==> config.mk <==
export PLATFORM = asap7
export DESIGN_NAME = fetch_inst_dispatch
export DESIGN_NICKNAME = d
export VERILOG_FILES = /design/src/rtl/fetch_dispatch_pkg.sv /design/src/rtl/fetch_watchdog.sv /design/src/rtl/fetch_inst_dispatch.sv
export SDC_FILE = /design/constraint.sdc
export NUM_CORES = 1
export LEC_CHECK = 0
export BUFFER_PORTS_ARGS = -buffer_cell BUFx2_ASAP7_75t_R
export CAP_MARGIN = 15
export CORE_ASPECT_RATIO = 2
export CORE_MARGIN = 3
export CORE_UTILIZATION = 24
export CORNER = BC
export DETAILED_ROUTE_END_ITERATION = 6
export PLACE_DENSITY = 0.5
export SYNTH_ARGS = -nofsm -noshare
export SYNTH_HDL_FRONTEND = slang
export SYNTH_HIERARCHICAL = 1
export SYNTH_MINIMUM_KEEP_SIZE = 0
export SYNTH_SLANG_ARGS = --single-unit
==> constraint.sdc <==
# times in ps, capacitances in fF
create_clock -name clk -period 180 [get_ports clk]
set_input_delay 18 -clock clk [delete_from_list [all_inputs] [get_ports clk]]
set_output_delay 18 -clock clk [all_outputs]
set_load 1 [all_outputs]
==> src/rtl/fetch_dispatch_pkg.sv <==
// Shared definitions for the fetch instruction dispatcher: opcodes, FSM
// encoding and the 64-bit instruction field layout.
package fetch_dispatch_pkg;

  localparam logic [7:0] OP_FEATURE = 8'h01;
  localparam logic [7:0] OP_WEIGHT  = 8'h02;
  localparam logic [7:0] OP_SCALER  = 8'h03;

  // Every instruction field is one byte wide; these are their LSB positions.
  localparam int unsigned FIELD_W     = 8;
  localparam int unsigned OPCODE_LSB  = 56;
  localparam int unsigned FTYPE_LSB   = 48;
  localparam int unsigned SADDRH_LSB  = 40;
  localparam int unsigned SADDRL_LSB  = 32;
  localparam int unsigned DADDRH_LSB  = 24;
  localparam int unsigned DADDRL_LSB  = 16;
  localparam int unsigned MEMSEL_LSB  = 8;
  localparam int unsigned COUNTER_LSB = 0;

  typedef enum logic [1:0] {
    ST_IDLE,
    ST_ISSUE,
    ST_WAIT,
    ST_DONE
  } state_t;

  typedef enum logic [1:0] {
    OPK_FEATURE,
    OPK_WEIGHT,
    OPK_SCALER,
    OPK_ILLEGAL
  } op_kind_t;

  // Extract one byte-wide field starting at bit position lsb.
  function automatic logic [FIELD_W-1:0] inst_field(input logic [63:0] data,
                                                     input int unsigned lsb);
    logic [63:0] shifted;
    shifted = data >> lsb;
    return shifted[FIELD_W-1:0];
  endfunction

  // Classify a raw opcode byte.
  function automatic op_kind_t decode_op(input logic [7:0] opcode);
    case (opcode)
      OP_FEATURE: return OPK_FEATURE;
      OP_WEIGHT:  return OPK_WEIGHT;
      OP_SCALER:  return OPK_SCALER;
      default:    return OPK_ILLEGAL;
    endcase
  endfunction

endpackage

==> src/rtl/fetch_watchdog.sv <==
// Loadable, saturating down-counter used as the WAIT-state watchdog.
module fetch_watchdog #(
  parameter int unsigned WIDTH = 10
) (
  input  logic             clk,
  input  logic             rst,
  input  logic             load,
  input  logic [WIDTH-1:0] load_val,
  input  logic             dec,
  output logic             zero
);

  logic [WIDTH-1:0] count;

  // Load has priority over decrement; the count never wraps below zero.
  // NOTE: sequential state uses non-blocking (<=) so every register samples
  // pre-edge values and simulation matches the synthesized flops.
  always_ff @(posedge clk or negedge rst) begin
    if (!rst) begin
      count <= '0;
    end else if (load) begin
      count <= load_val;
    end else if (dec && (count != '0)) begin
      count <= count - 1'b1;
    end
  end

  assign zero = (count == '0);

endmodule

==> src/rtl/fetch_inst_dispatch.sv <==
// Fetch instruction dispatcher: accepts one 64-bit instruction at a time,
// pulses the matching fetch enable, waits for completion (or a watchdog
// expiry) and acknowledges with a one-cycle inst_done.
module fetch_inst_dispatch
  import fetch_dispatch_pkg::*;
#(
  parameter int unsigned DONE_TIMEOUT = 1023,
  parameter int unsigned SCALER_LAT   = 3
) (
  input  logic        clk,
  input  logic        rst,
  input  logic        inst_valid,
  output logic        inst_ready,
  input  logic [63:0] inst_data,
  output logic        feature_fetch_enable,
  output logic        weight_fetch_enable,
  output logic        scaler_fetch_enable,
  output logic [7:0]  fetch_type,
  output logic [15:0] src_addr,
  output logic [7:0]  dst_addr,
  output logic [7:0]  mem_sel,
  output logic [7:0]  fetch_counter,
  input  logic        feature_fetch_done,
  input  logic        weight_fetch_done,
  output logic        inst_done,
  output logic        busy,
  output logic        illegal_op,
  output logic        timeout_err,
  input  logic        err_clr
);

  localparam int unsigned WD_W = $clog2(DONE_TIMEOUT + 1);
  // The watchdog holds the number of WAIT cycles still to come after the
  // current one, so zero marks the final permitted WAIT cycle.
  localparam logic [WD_W-1:0] LOAD_FETCH  = WD_W'(DONE_TIMEOUT - 1);
  localparam logic [WD_W-1:0] LOAD_SCALER = WD_W'(SCALER_LAT - 1);

  state_t    state, next_state;
  op_kind_t  op_q;
  op_kind_t  in_op;
  logic      accept;
  logic      unit_done;
  logic      wd_zero;
  logic      timeout_hit;
  logic      daddrh_unused;

  assign in_op  = decode_op(inst_field(inst_data, OPCODE_LSB));
  assign accept = (state == ST_IDLE) && inst_valid;

  // Only the done line of the unit that was commanded counts.
  assign unit_done = ((op_q == OPK_FEATURE) && feature_fetch_done) ||
                     ((op_q == OPK_WEIGHT)  && weight_fetch_done);

  // A done arriving on the expiry cycle wins; scaler expiry is normal.
  assign timeout_hit = (state == ST_WAIT) && wd_zero && !unit_done &&
                       (op_q != OPK_SCALER);

  // daddrh has no destination downstream.
  assign daddrh_unused = ^inst_field(inst_data, DADDRH_LSB);

  fetch_watchdog #(
    .WIDTH (WD_W)
  ) u_watchdog (
    .clk      (clk),
    .rst      (rst),
    .load     (state == ST_ISSUE),
    .load_val ((op_q == OPK_SCALER) ? LOAD_SCALER : LOAD_FETCH),
    .dec      (state == ST_WAIT),
    .zero     (wd_zero)
  );

  // State register.
  always_ff @(posedge clk or negedge rst) begin
    if (!rst) state <= ST_IDLE;
    else      state <= next_state;
  end

  // Next-state logic.
  // NOTE: next_state gets a default before the case so no path leaves it
  // unassigned, which would otherwise infer a latch.
  always_comb begin
    next_state = state;
    case (state)
      ST_IDLE:  if (inst_valid) next_state = (in_op == OPK_ILLEGAL) ? ST_DONE : ST_ISSUE;
      ST_ISSUE: next_state = ST_WAIT;
      ST_WAIT:  if (unit_done || wd_zero) next_state = ST_DONE;
      ST_DONE:  next_state = ST_IDLE;
      default:  next_state = ST_IDLE;
    endcase
  end

  // Control outputs registered from the next state so they are glitch-free
  // and have no combinational path from any input.
  always_ff @(posedge clk or negedge rst) begin
    if (!rst) begin
      feature_fetch_enable <= 1'b0;
      weight_fetch_enable  <= 1'b0;
      scaler_fetch_enable  <= 1'b0;
      inst_done            <= 1'b0;
      busy                 <= 1'b0;
      inst_ready           <= 1'b0;
    end else begin
      feature_fetch_enable <= accept && (in_op == OPK_FEATURE);
      weight_fetch_enable  <= accept && (in_op == OPK_WEIGHT);
      scaler_fetch_enable  <= accept && (in_op == OPK_SCALER);
      inst_done            <= (next_state == ST_DONE);
      busy                 <= (next_state != ST_IDLE);
      inst_ready           <= (next_state == ST_IDLE);
    end
  end

  // Operand fields and opcode class, captured only on accept.
  always_ff @(posedge clk or negedge rst) begin
    if (!rst) begin
      op_q          <= OPK_ILLEGAL;
      fetch_type    <= '0;
      src_addr      <= '0;
      dst_addr      <= '0;
      mem_sel       <= '0;
      fetch_counter <= '0;
    end else if (accept) begin
      op_q          <= in_op;
      fetch_type    <= inst_field(inst_data, FTYPE_LSB);
      src_addr      <= {inst_field(inst_data, SADDRH_LSB), inst_field(inst_data, SADDRL_LSB)};
      dst_addr      <= inst_field(inst_data, DADDRL_LSB);
      mem_sel       <= inst_field(inst_data, MEMSEL_LSB);
      fetch_counter <= inst_field(inst_data, COUNTER_LSB);
    end
  end

  // Sticky error flags; clear beats a simultaneous set.
  always_ff @(posedge clk or negedge rst) begin
    if (!rst) begin
      illegal_op  <= 1'b0;
      timeout_err <= 1'b0;
    end else if (err_clr) begin
      illegal_op  <= 1'b0;
      timeout_err <= 1'b0;
    end else begin
      if (accept && (in_op == OPK_ILLEGAL)) illegal_op <= 1'b1;
      if (timeout_hit)                      timeout_err <= 1'b1;
    end
  end

endmodule

==> results.cfg, run 1 <==
[setup_path]
max_stage_delay_ps = 54
worstPathRequired_ps = 213
end_kind = register
ff2ff_setup_slack_ps = 4
rr_startpoint = state[0]$_DFF_PN0_
cpMaxStageDelayCell = DFFASRHQNx1
crit_fanout = 8
crit_buf_inv = 3
rr_worst_depth = 7
path_cells = INVx1 -> AND2x2 -> INVx2 -> BUFx6f -> AND4x1 -> AOI21x1 -> OA21x2
start_kind = register
crit-reg2reg-capture = u_watchdog/count[3]$_DFFE_PN0P_
cp.arrival_ps = 208
crit_type = register to register
crit_family = flip-flops

[flow_run]
drv_cap = 0

[clocking]
clockBufferDepth = 2
cts_sinks = 70
cts_buffers = 9
clockRootBuffer = BUFx4
htree_levels = 3
cts_tree = built
clk_pin_slew_worst_paths_ps = 16
clock_latency_ps = 46

[global_route]
grt_use_total = 0.04067
grt_pass1_vias = 4034
grt_pass1_wl_um = 2183
grt.overflow.total = 0
grt_start_max_net_pins = 35

[final_layout]
nets = 690
num_antenna_cells = 0
area_growth_pct = 48.33
design_area_sq_um = 74.68
final_layout_size_suffix_gt1_frac = 0.5408
utilization = 0.3662

[synth]
synth.area.top_cells = DFFASRHQNx1, AND2x2, INVx1
ys_warn_count = 33
synth_largest_area_cell = DFFASRHQNx1
synth_cells = 340
synth_most_common_cell = INVx1
async_flop_share = 1.000
syn-mean-instance-area_sq_um = 0.1481
synth-seq-cells = 70
synthFlopType = DFFASRHQNx1
ys_seq_area_frac = 0.5271
syn_area_sq_um = 50.35
synthTopCellsByCount = INVx1, DFFASRHQNx1, AND2x2, AO21x1, AO21x2
ys_types = 38
synth_top_area_frac = 0.5271

[sta]
fin_worst_skew_ps = 2.543
layout_worst_path_cycle_share = 0.9753
max_freq_ghz = 5.696
period_needed_ps = 175.6
worst-slew-pin-transition_ps = 109.9
hold_viol_final = 0
finalWorstSetupSlack_ps = 4.450
max_slew_margin = 0.6565
rsz0062_at_grt = true
slew_violations = 0
setup_viol = 0
tns_ps = 0

[die]
io_pins = 126
die_area_sq_um = 430.1
rows = 74
die_w_um = 16.24
start_util = 0.2469
die_h_um = 26.48
core_sq_um = 203.9

[route]
detail-route-antenna-nets = 0
wl_per_cell_um = 1.877
viasPerCell = 5.176
wl_um = 1451
route.m3.wl_um = 694
wl_m4_um = 165
drt_iter0_drc = 82
drtPass1Iterations = 3
top_layer_used = M5
m2_length_um = 496
num_vias = 4001
drc = 0

[hold_path]
min_path_type = primary input to async pin

[power]
ir_drop_uv = 8248
p_leak_uw = 0.03764
power-per-cell-area_nw_per_um2 = 39240

[placed_design]
placed_cell_area_sq_um = 67.24
numPortBuffers = 117
dp_hpwl_um = 1140
gp_congestion = 0.5490
post-place-ws_ps = 1.688

[status]
status = finished, final reports clean
[through the flow]
stage	hold WS (ps)	instances	power, uW
after global routing	0.2977	773	3062
after CTS	0.07078	769	2949
final	1.281	773	2930
after global placement	26.36	687	2395
after detailed placement	26.64	687	2408
after floorplan	-7.792	409	1961
[area by class of cell]
cell class / instances / area, sq um
fillers: 1018 / 129.2
flip-flops and latches: 70 / 26.54
multi-input cells: 181 / 18.63
repair buffers: 214 / 16.72
well taps: 148 / 4.316
inverters: 72 / 3.208
tie cells: 72 / 3.149
clock buffers: 15 / 2.041
clock inverters: 1 / 0.07290
[logic make-up (layout without fill, tap and decap cells)]
kind of cell              count (synthesis)  in the layout  synth area share
AOI/OAI and AO/OA                        83             83            0.1752
xor gates and xnor gates                  1              1          0.003186
buffers and inverters                    87            302            0.1022
DFF                                      70             70            0.5271
other                                     3             72          0.002606
and+or+nand+nor                          96             97            0.1897
[state kept, by name, summed over array words and instances, names as in the netlist, 2 cells and up]
| signal | flops |
|---|---|
| src_addr | 16 |
| u_watchdog/count | 10 |
| dst_addr | 8 |
| fetch_counter | 8 |
| fetch_type | 8 |
| mem_sel | 8 |
| op_q | 2 |
| state | 2 |
[report_power, final]
group / internal (uW) / leakage, uW / total, uW / switching, uW
Combinational: 789 / 0.0279 / 1420 / 633
Sequential: 916 / 0.00801 / 1020 / 101
Clock: 290 / 0.00177 / 492 / 202
Total: 1990 / 0.0376 / 2930 / 936
[routing by layer]
layer / global-route usage / vias up
M1: - / 1569
M2: 0.07433 / 2176
M3: 0.08015 / 194
M4: 0.02534 / 62
M5: 0.01969 / 0
M6: 0 / 0
M7: 0 / -
[how the worst max path moves through the flow]
stage	from	slack, ps	end	cells after the start
2_1_floorplan	u_watchdog/count[1]$_DFFE_PN0P_	-4	timeout_err$_DFFE_PN0P_	7
3_3_place_gp	state[1]$_DFF_PN0_	3	u_watchdog/count[3]$_DFFE_PN0P_	6
3_5_place_dp	state[1]$_DFF_PN0_	2	u_watchdog/count[3]$_DFFE_PN0P_	6
4_1_cts	state[1]$_DFF_PN0_	5	src_addr[14]$_DFFE_PN0P_	5
5_1_grt	state[0]$_DFF_PN0_	-1	u_watchdog/count[3]$_DFFE_PN0P_	7
6_report	state[0]$_DFF_PN0_	4	u_watchdog/count[3]$_DFFE_PN0P_	7
[layout by cell type (no fill, tap or decap), types with 3 or more instances in the layout]
cell,netlist,layout
BUFx2,3,182
TIEHIx1,2,71
DFFASRHQNx1,70,70
INVx1,71,69
AND2x2,52,52
AO21x1,34,34
BUFx3,0,24
AO21x2,16,16
BUFx4,0,9
AOI21x1,8,8
OA21x2,8,8
BUFx6f,12,8
AND3x1,7,7
OR3x1,6,6
AND4x1,6,6
OA211x2,5,5
AND4x2,5,5
OR2x4,4,4
OAI21x1,4,4
OR2x2,3,3
BUFx12,0,3
NAND2x1,3,3
[repair_timing]
action / in CTS / in global routing
setup buffers: 2 / 3
cloned: 0 / 1
hold endpoints to repair: 78 / 0
pin swaps: 0 / 9
setup endpoints to repair: 2 / 14
resized for setup: 0 / 1
hold buffers: 64 / 0
(Power assumes the default switching activity.)
==> run 2, diff against run 1 <==
--- a/config.mk
+++ b/config.mk
@@ -9,10 +9,10 @@
 export CAP_MARGIN = 15
 export CORE_ASPECT_RATIO = 2
 export CORE_MARGIN = 3
-export CORE_UTILIZATION = 24
+export CORE_UTILIZATION = 55
 export CORNER = BC
 export DETAILED_ROUTE_END_ITERATION = 6
-export PLACE_DENSITY = 0.5
+export PLACE_DENSITY = 0.88
 export SYNTH_ARGS = -nofsm -noshare
 export SYNTH_HDL_FRONTEND = slang
 export SYNTH_HIERARCHICAL = 1
==> constraint.sdc (replaced) <==
# times in ps, capacitances in fF
create_clock -name clk -period 210 [get_ports clk]
set_input_delay 21 -clock clk [delete_from_list [all_inputs] [get_ports clk]]
set_output_delay 21 -clock clk [all_outputs]
set_load 1 [all_outputs]
==> run 2 against run 1 <==
Compared with the run above: routed wire length down 3.7%; highest routed layer unchanged; sequential share of layout area increased by 2.3 points; die area decreased by 42%; critical path depth did not move; worst hold slack improved by 2.9 ps; cell count shrank 9.4%; total power down 21%; critical endpoint is now timeout_err$_DFFE_PN0P_; global-route usage is 2.8 points higher.
==> results.cfg, run 2 (synthesis gave the netlist of run 1 again) <==
[global_route]
grt_use_total = 0.06844
grt_pass1_vias = 3986
grt_pass1_wl_um = 2156
grt.overflow.total = 0
grt_start_max_net_pins = 71

[final_layout]
utilization = 0.7911
final_layout_size_suffix_gt1_frac = 0.5199
area_growth_pct = 39.21
nets = 667
largest_reg_flops = 16
final_common_cell = BUFx2
num_antenna_cells = 0
mostFrequentLayoutCells = BUFx2, INVx1, TIEHIx1
nFillCells = 370
design_area_sq_um = 70.09
top_regs = src_addr (16), u_watchdog/count (10)
top_register = src_addr

[clocking]
clock_latency_ps = 46
clk_pin_slew_worst_paths_ps = 17
cts_repair_resize_count = 0
cts_sinks = 70
clockRootBuffer = BUFx4
cts_tree = built
htree_levels = 3
clockBufferDepth = 2
cts_buffers = 9

[setup_path]
crit_type = register to register
max_stage_delay_ps = 54
worstPathRequired_ps = 242
path_cells = AND4x2 -> NAND3x2 -> INVx3 -> INVx1 -> OR3x1 -> AO211x2 -> AOI21x1
crit_fanout = 7
end_kind = register
start_kind = register
cp.arrival_ps = 221
cpMaxStageDelayCell = DFFASRHQNx1

[sta]
tns_ps = 0
slew_violations = 0
max_freq_ghz = 5.294
fin_worst_skew_ps = 2.667
hold_viol_final = 0
period_needed_ps = 188.9
worst-slew-pin-transition_ps = 133.3
holdWs_ps = 4.161
rsz0062_at_grt = false
max_slew_margin = 0.5833
setup_viol = 0
layout_worst_path_cycle_share = 0.8994

[route]
viasPerCell = 5.763
wl_per_cell_um = 1.996
drc = 0
wl_um = 1397
drt_iter0_drc = 105
drtPass1Iterations = 4
detail-route-antenna-nets = 0
num_vias = 4034

[die]
die_h_um = 19.53
start_util = 0.5683
io_pins = 126
rows = 49
core_sq_um = 88.59
die_w_um = 12.77
die_area_sq_um = 249.3

[power]
power_uw = 2329
ir_drop_uv = 6715
p_leak_uw = 0.03384
power-per-cell-area_nw_per_um2 = 33230

[status]
status = finished, final reports clean

[hold_path]
min_path_type = primary input to register

[placed_design]
placed_cell_area_sq_um = 63.95
gp_congestion = 0.5315
numPortBuffers = 117
dp_hpwl_um = 1016

[flow_run]
drv_cap = 0
run 2: cell types whose count changed in the layout (fill, tap and decap cells not counted):
cell and change:
AND3x2 -1, BUFx12 -3, BUFx12f -1, BUFx2 +1, BUFx3 -14, BUFx6f -6, BUFx8 -1, INVx1 +2
INVx2 -2, INVx3 +1, INVx4 +1
run 2: final timing paths:
check                                                 from                              to  slack (ps)  cells after the start
max                        u_watchdog/count[5]$_DFFE_PN0P_         timeout_err$_DFFE_PN0P_          21                      7
min                                          inst_data[59]  feature_fetch_enable$_DFF_PN0_           4                      3
max reg2reg                u_watchdog/count[5]$_DFFE_PN0P_         timeout_err$_DFFE_PN0P_          21                      7
min reg2reg                        timeout_err$_DFFE_PN0P_         timeout_err$_DFFE_PN0P_          41                      1
max in group asynchronous                              rst             op_q[0]$_DFFE_PN1P_         127                      4
min in group asynchronous                              rst        src_addr[12]$_DFFE_PN0P_           8                      4
run 2: stage by stage:
stage / worst slack (ps) / std cells
finish: 21.12 / 700
CTS: 22.59 / 698
global placement: 28.94 / 621
detailed placement: 26.41 / 621
floorplan: 20.23 / 409
global route: 16.33 / 700
run 2: layer usage:
layer | global-route usage | vias up | routed length (um)
M7 | 0 | - | 0
M6 | 0 | 0 | 0
M5 | 0.03997 | 0 | 127
M4 | 0.03631 | 73 | 170
M3 | 0.1433 | 321 | 709
M2 | 0.1152 | 2118 | 389
M1 | - | 1522 | -
run 2: repair_timing:
| item | 4_1_cts | 5_1_grt |
|---|---|---|
| setup endpoints to repair | 0 | 0 |
| hold buffers | 61 | 2 |
| setup buffers | 0 | 0 |
| endpoints found under the hold margin | 102 | 9 |
run 2: final cells by class:
class / count / area [sq um] / area share
Clock buffer: 13 / 1.312 / 0.01872
Clock inverter: 3 / 0.2333 / 0.003328
Inverter: 72 / 3.178 / 0.04535
Multi-Input combinational cell: 180 / 18.53 / 0.2644
Sequential cell: 70 / 26.54 / 0.3786
Tap cell: 98 / 2.858 / 0.04077
Tie cell: 72 / 3.149 / 0.04493
Timing Repair Buffer: 192 / 14.29 / 0.2039
run 2: critical path, delay by kind of cell, from the launching register on:
family | cells | cell delay (ps)
buffers and inverters | 2 | 18
and+or+nand+nor | 3 | 74
DFF | 1 | 54
AOI/OAI and AO/OA | 2 | 26
run 2: power by group:
| part | switching [uW] | total [uW] | leakage [uW] | internal (uW) |
|---|---|---|---|---|
| Sequential | 89.4 | 874 | 0.00801 | 785 |
| Clock | 172 | 321 | 0.00113 | 149 |
| Combinational | 532 | 1130 | 0.0247 | 601 |
==> run 3, diff against run 2 <==
--- a/config.mk
+++ b/config.mk
@@ -9,10 +9,11 @@
 export CAP_MARGIN = 15
 export CORE_ASPECT_RATIO = 2
 export CORE_MARGIN = 3
-export CORE_UTILIZATION = 55
+export CORE_UTILIZATION = 47
 export CORNER = BC
 export DETAILED_ROUTE_END_ITERATION = 6
-export PLACE_DENSITY = 0.88
+export PLACE_DENSITY = 0.81
+export REMOVE_ABC_BUFFERS = 1
 export SYNTH_ARGS = -nofsm -noshare
 export SYNTH_HDL_FRONTEND = slang
 export SYNTH_HIERARCHICAL = 1
==> constraint.sdc (replaced) <==
# times in ps, capacitances in fF
create_clock -name clk -period 155 [get_ports clk]
set_input_delay 15.5 -clock clk [delete_from_list [all_inputs] [get_ports clk]]
set_output_delay 15.5 -clock clk [all_outputs]
set_load 1 [all_outputs]
==> run 3 against run 2 <==
Compared with the run above: the flow now finishes with violations (negative setup slack); fmax is 11% higher; global-route usage is 0.12 points lower; sequential share of layout area is 4.6 points lower; total power is 56% higher; worst hold slack worse by 2.6 ps; register-to-register slack worse by 37 ps; die area is 10% higher; critical path type unchanged.
==> results.cfg, run 3 (synthesis gave the netlist of run 1 again) <==
[route]
drc = 0
drtPass1Iterations = 4
num_vias = 4491
wl_per_cell_um = 2.125
drt_iter0_drc = 118
detail-route-antenna-nets = 0
viasPerCell = 5.802
wl_um = 1645

[setup_path]
end_kind = register
worstPathRequired_ps = 188
start_kind = register
crit_type = register to register
crit_fanout = 4
crit_start = u_watchdog/count[4]$_DFFE_PN0P_
cp.arrival_ps = 204
rr_startpoint = u_watchdog/count[4]$_DFFE_PN0P_

[sta]
setup_viol = 66
hold_viol_final = 0
max_slew_margin = 0.7415
holdWs_ps = 1.516
rsz0062_at_grt = true
period_needed_ps = 170.6
finalWorstSetupSlack_ps = -15.63
slew_violations = 0
max_freq_ghz = 5.861
worst-slew-pin-transition_ps = 82.72
layout_worst_path_cycle_share = 1.101
fin_worst_skew_ps = 3.115

[die]
start_util = 0.4826
die_h_um = 20.64
core_sq_um = 104.3
rows = 53
io_pins = 126
die_w_um = 13.32
die_area_sq_um = 274.8

[final_layout]
num_antenna_cells = 0
top_regs = src_addr (16), u_watchdog/count (10)
area_growth_pct = 58.47
final_layout_size_suffix_gt1_frac = 0.5749
utilization = 0.7648
design_area_sq_um = 79.78
nFillCells = 438
largest_reg_flops = 16
final_common_cell = BUFx2
top_register = src_addr
nets = 733
mostFrequentLayoutCells = BUFx2, TIEHIx1, DFFASRHQNx1

[clocking]
htree_levels = 3
clockRootBuffer = BUFx4
cts_sinks = 70
cts_buffers = 9
cts_tree = built
clk_pin_slew_worst_paths_ps = 19
clock_latency_ps = 47
clockBufferDepth = 2

[placed_design]
gp_congestion = 0.5896
post-place-ws_ps = -21.08
placed_cell_area_sq_um = 67.16
dp_hpwl_um = 1162
numPortBuffers = 117

[hold_path]
min_path_type = primary input to register
hold_start = inst_data[51]

[power]
p_leak_uw = 0.04565
ir_drop_uv = 11730
power_uw = 3641
power-per-cell-area_nw_per_um2 = 45640

[global_route]
grt_start_max_net_pins = 33
grt_pass1_wl_um = 2310
grt_use_total = 0.06726
grt_pass1_vias = 4469
grt.overflow.total = 0

[status]
violations = negative setup slack
status = finished with violations

[flow_run]
drv_cap = 0
==> run 3: cell count changes in the layout (fill, tap and decap cells not counted), sizes merged <==
cell / change
AND3: +2
BUF: +61
INV: +3
==> run 3: path summary, 6_finish.rpt <==
check / to / slack, ps / cells after the start
max reg2reg: timeout_err$_DFFE_PN0P_ / -16 / 7
min reg2reg: timeout_err$_DFFE_PN0P_ / 40 / 1
max: timeout_err$_DFFE_PN0P_ / -16 / 7
min in group asynchronous: op_q[0]$_DFFE_PN1P_ / 13 / 5
min: fetch_type[3]$_DFFE_PN0P_ / 2 / 4
max in group asynchronous: inst_ready$_DFF_PN0_ / 85 / 6
==> run 3: repair_timing <==
action	4_1_cts	5_1_grt
hold endpoints to repair	81	10
hold buffers	65	10
endpoints found under the setup margin	67	67
gates resized for setup	15	55
setup buffers	9	4
pin swaps	25	50
cloned	4	7
==> run 3: final cells by class <==
type	count	area, sq um	area share
flip-flops and latches	70	26.54	0.3326
repair buffers	255	21.32	0.2672
multi-input cells	182	20.72	0.2597
inverters	72	3.295	0.04130
tie cells	72	3.149	0.03947
well taps	106	3.091	0.03874
clock buffers	11	1.225	0.01535
clock inverters	5	0.3937	0.004934
repair inverters	1	0.05832	0.0007310
==> run 3: worst max-delay path, stage by stage, from the launching register on <==
cell and delay (ps):
DFFASRHQNx1 50, AND4x2 37, NAND3x2 11, INVx3 8, INVx2 5, OR3x1 19
AO211x2 17, AOI21x1 8
==> run 3: layer usage <==
| metal | global-route usage | routed length, um |
|---|---|---|
| M5 | 0.04490 | 155 |
| M3 | 0.1541 | 901 |
| M7 | 0 | 0 |
| M6 | 0 | 0 |
| M4 | 0.04026 | 202 |
| M2 | 0.08829 | 384 |
==> run 3: power by group <==
part           internal, uW  leakage, uW  switching, uW
registers              1060      0.00801            117
logic                  1130       0.0364            874
clock network           208      0.00123            253
total                  2400       0.0456           1240
==> run 3: stage by stage <==
stage	setup TNS [ps]	instances
3_3_place_gp	-146.2	659
6_report	-522.9	774
2_1_floorplan	-1507	394
3_5_place_dp	-216.7	659
4_1_cts	-109.2	753
5_1_grt	-747.8	774
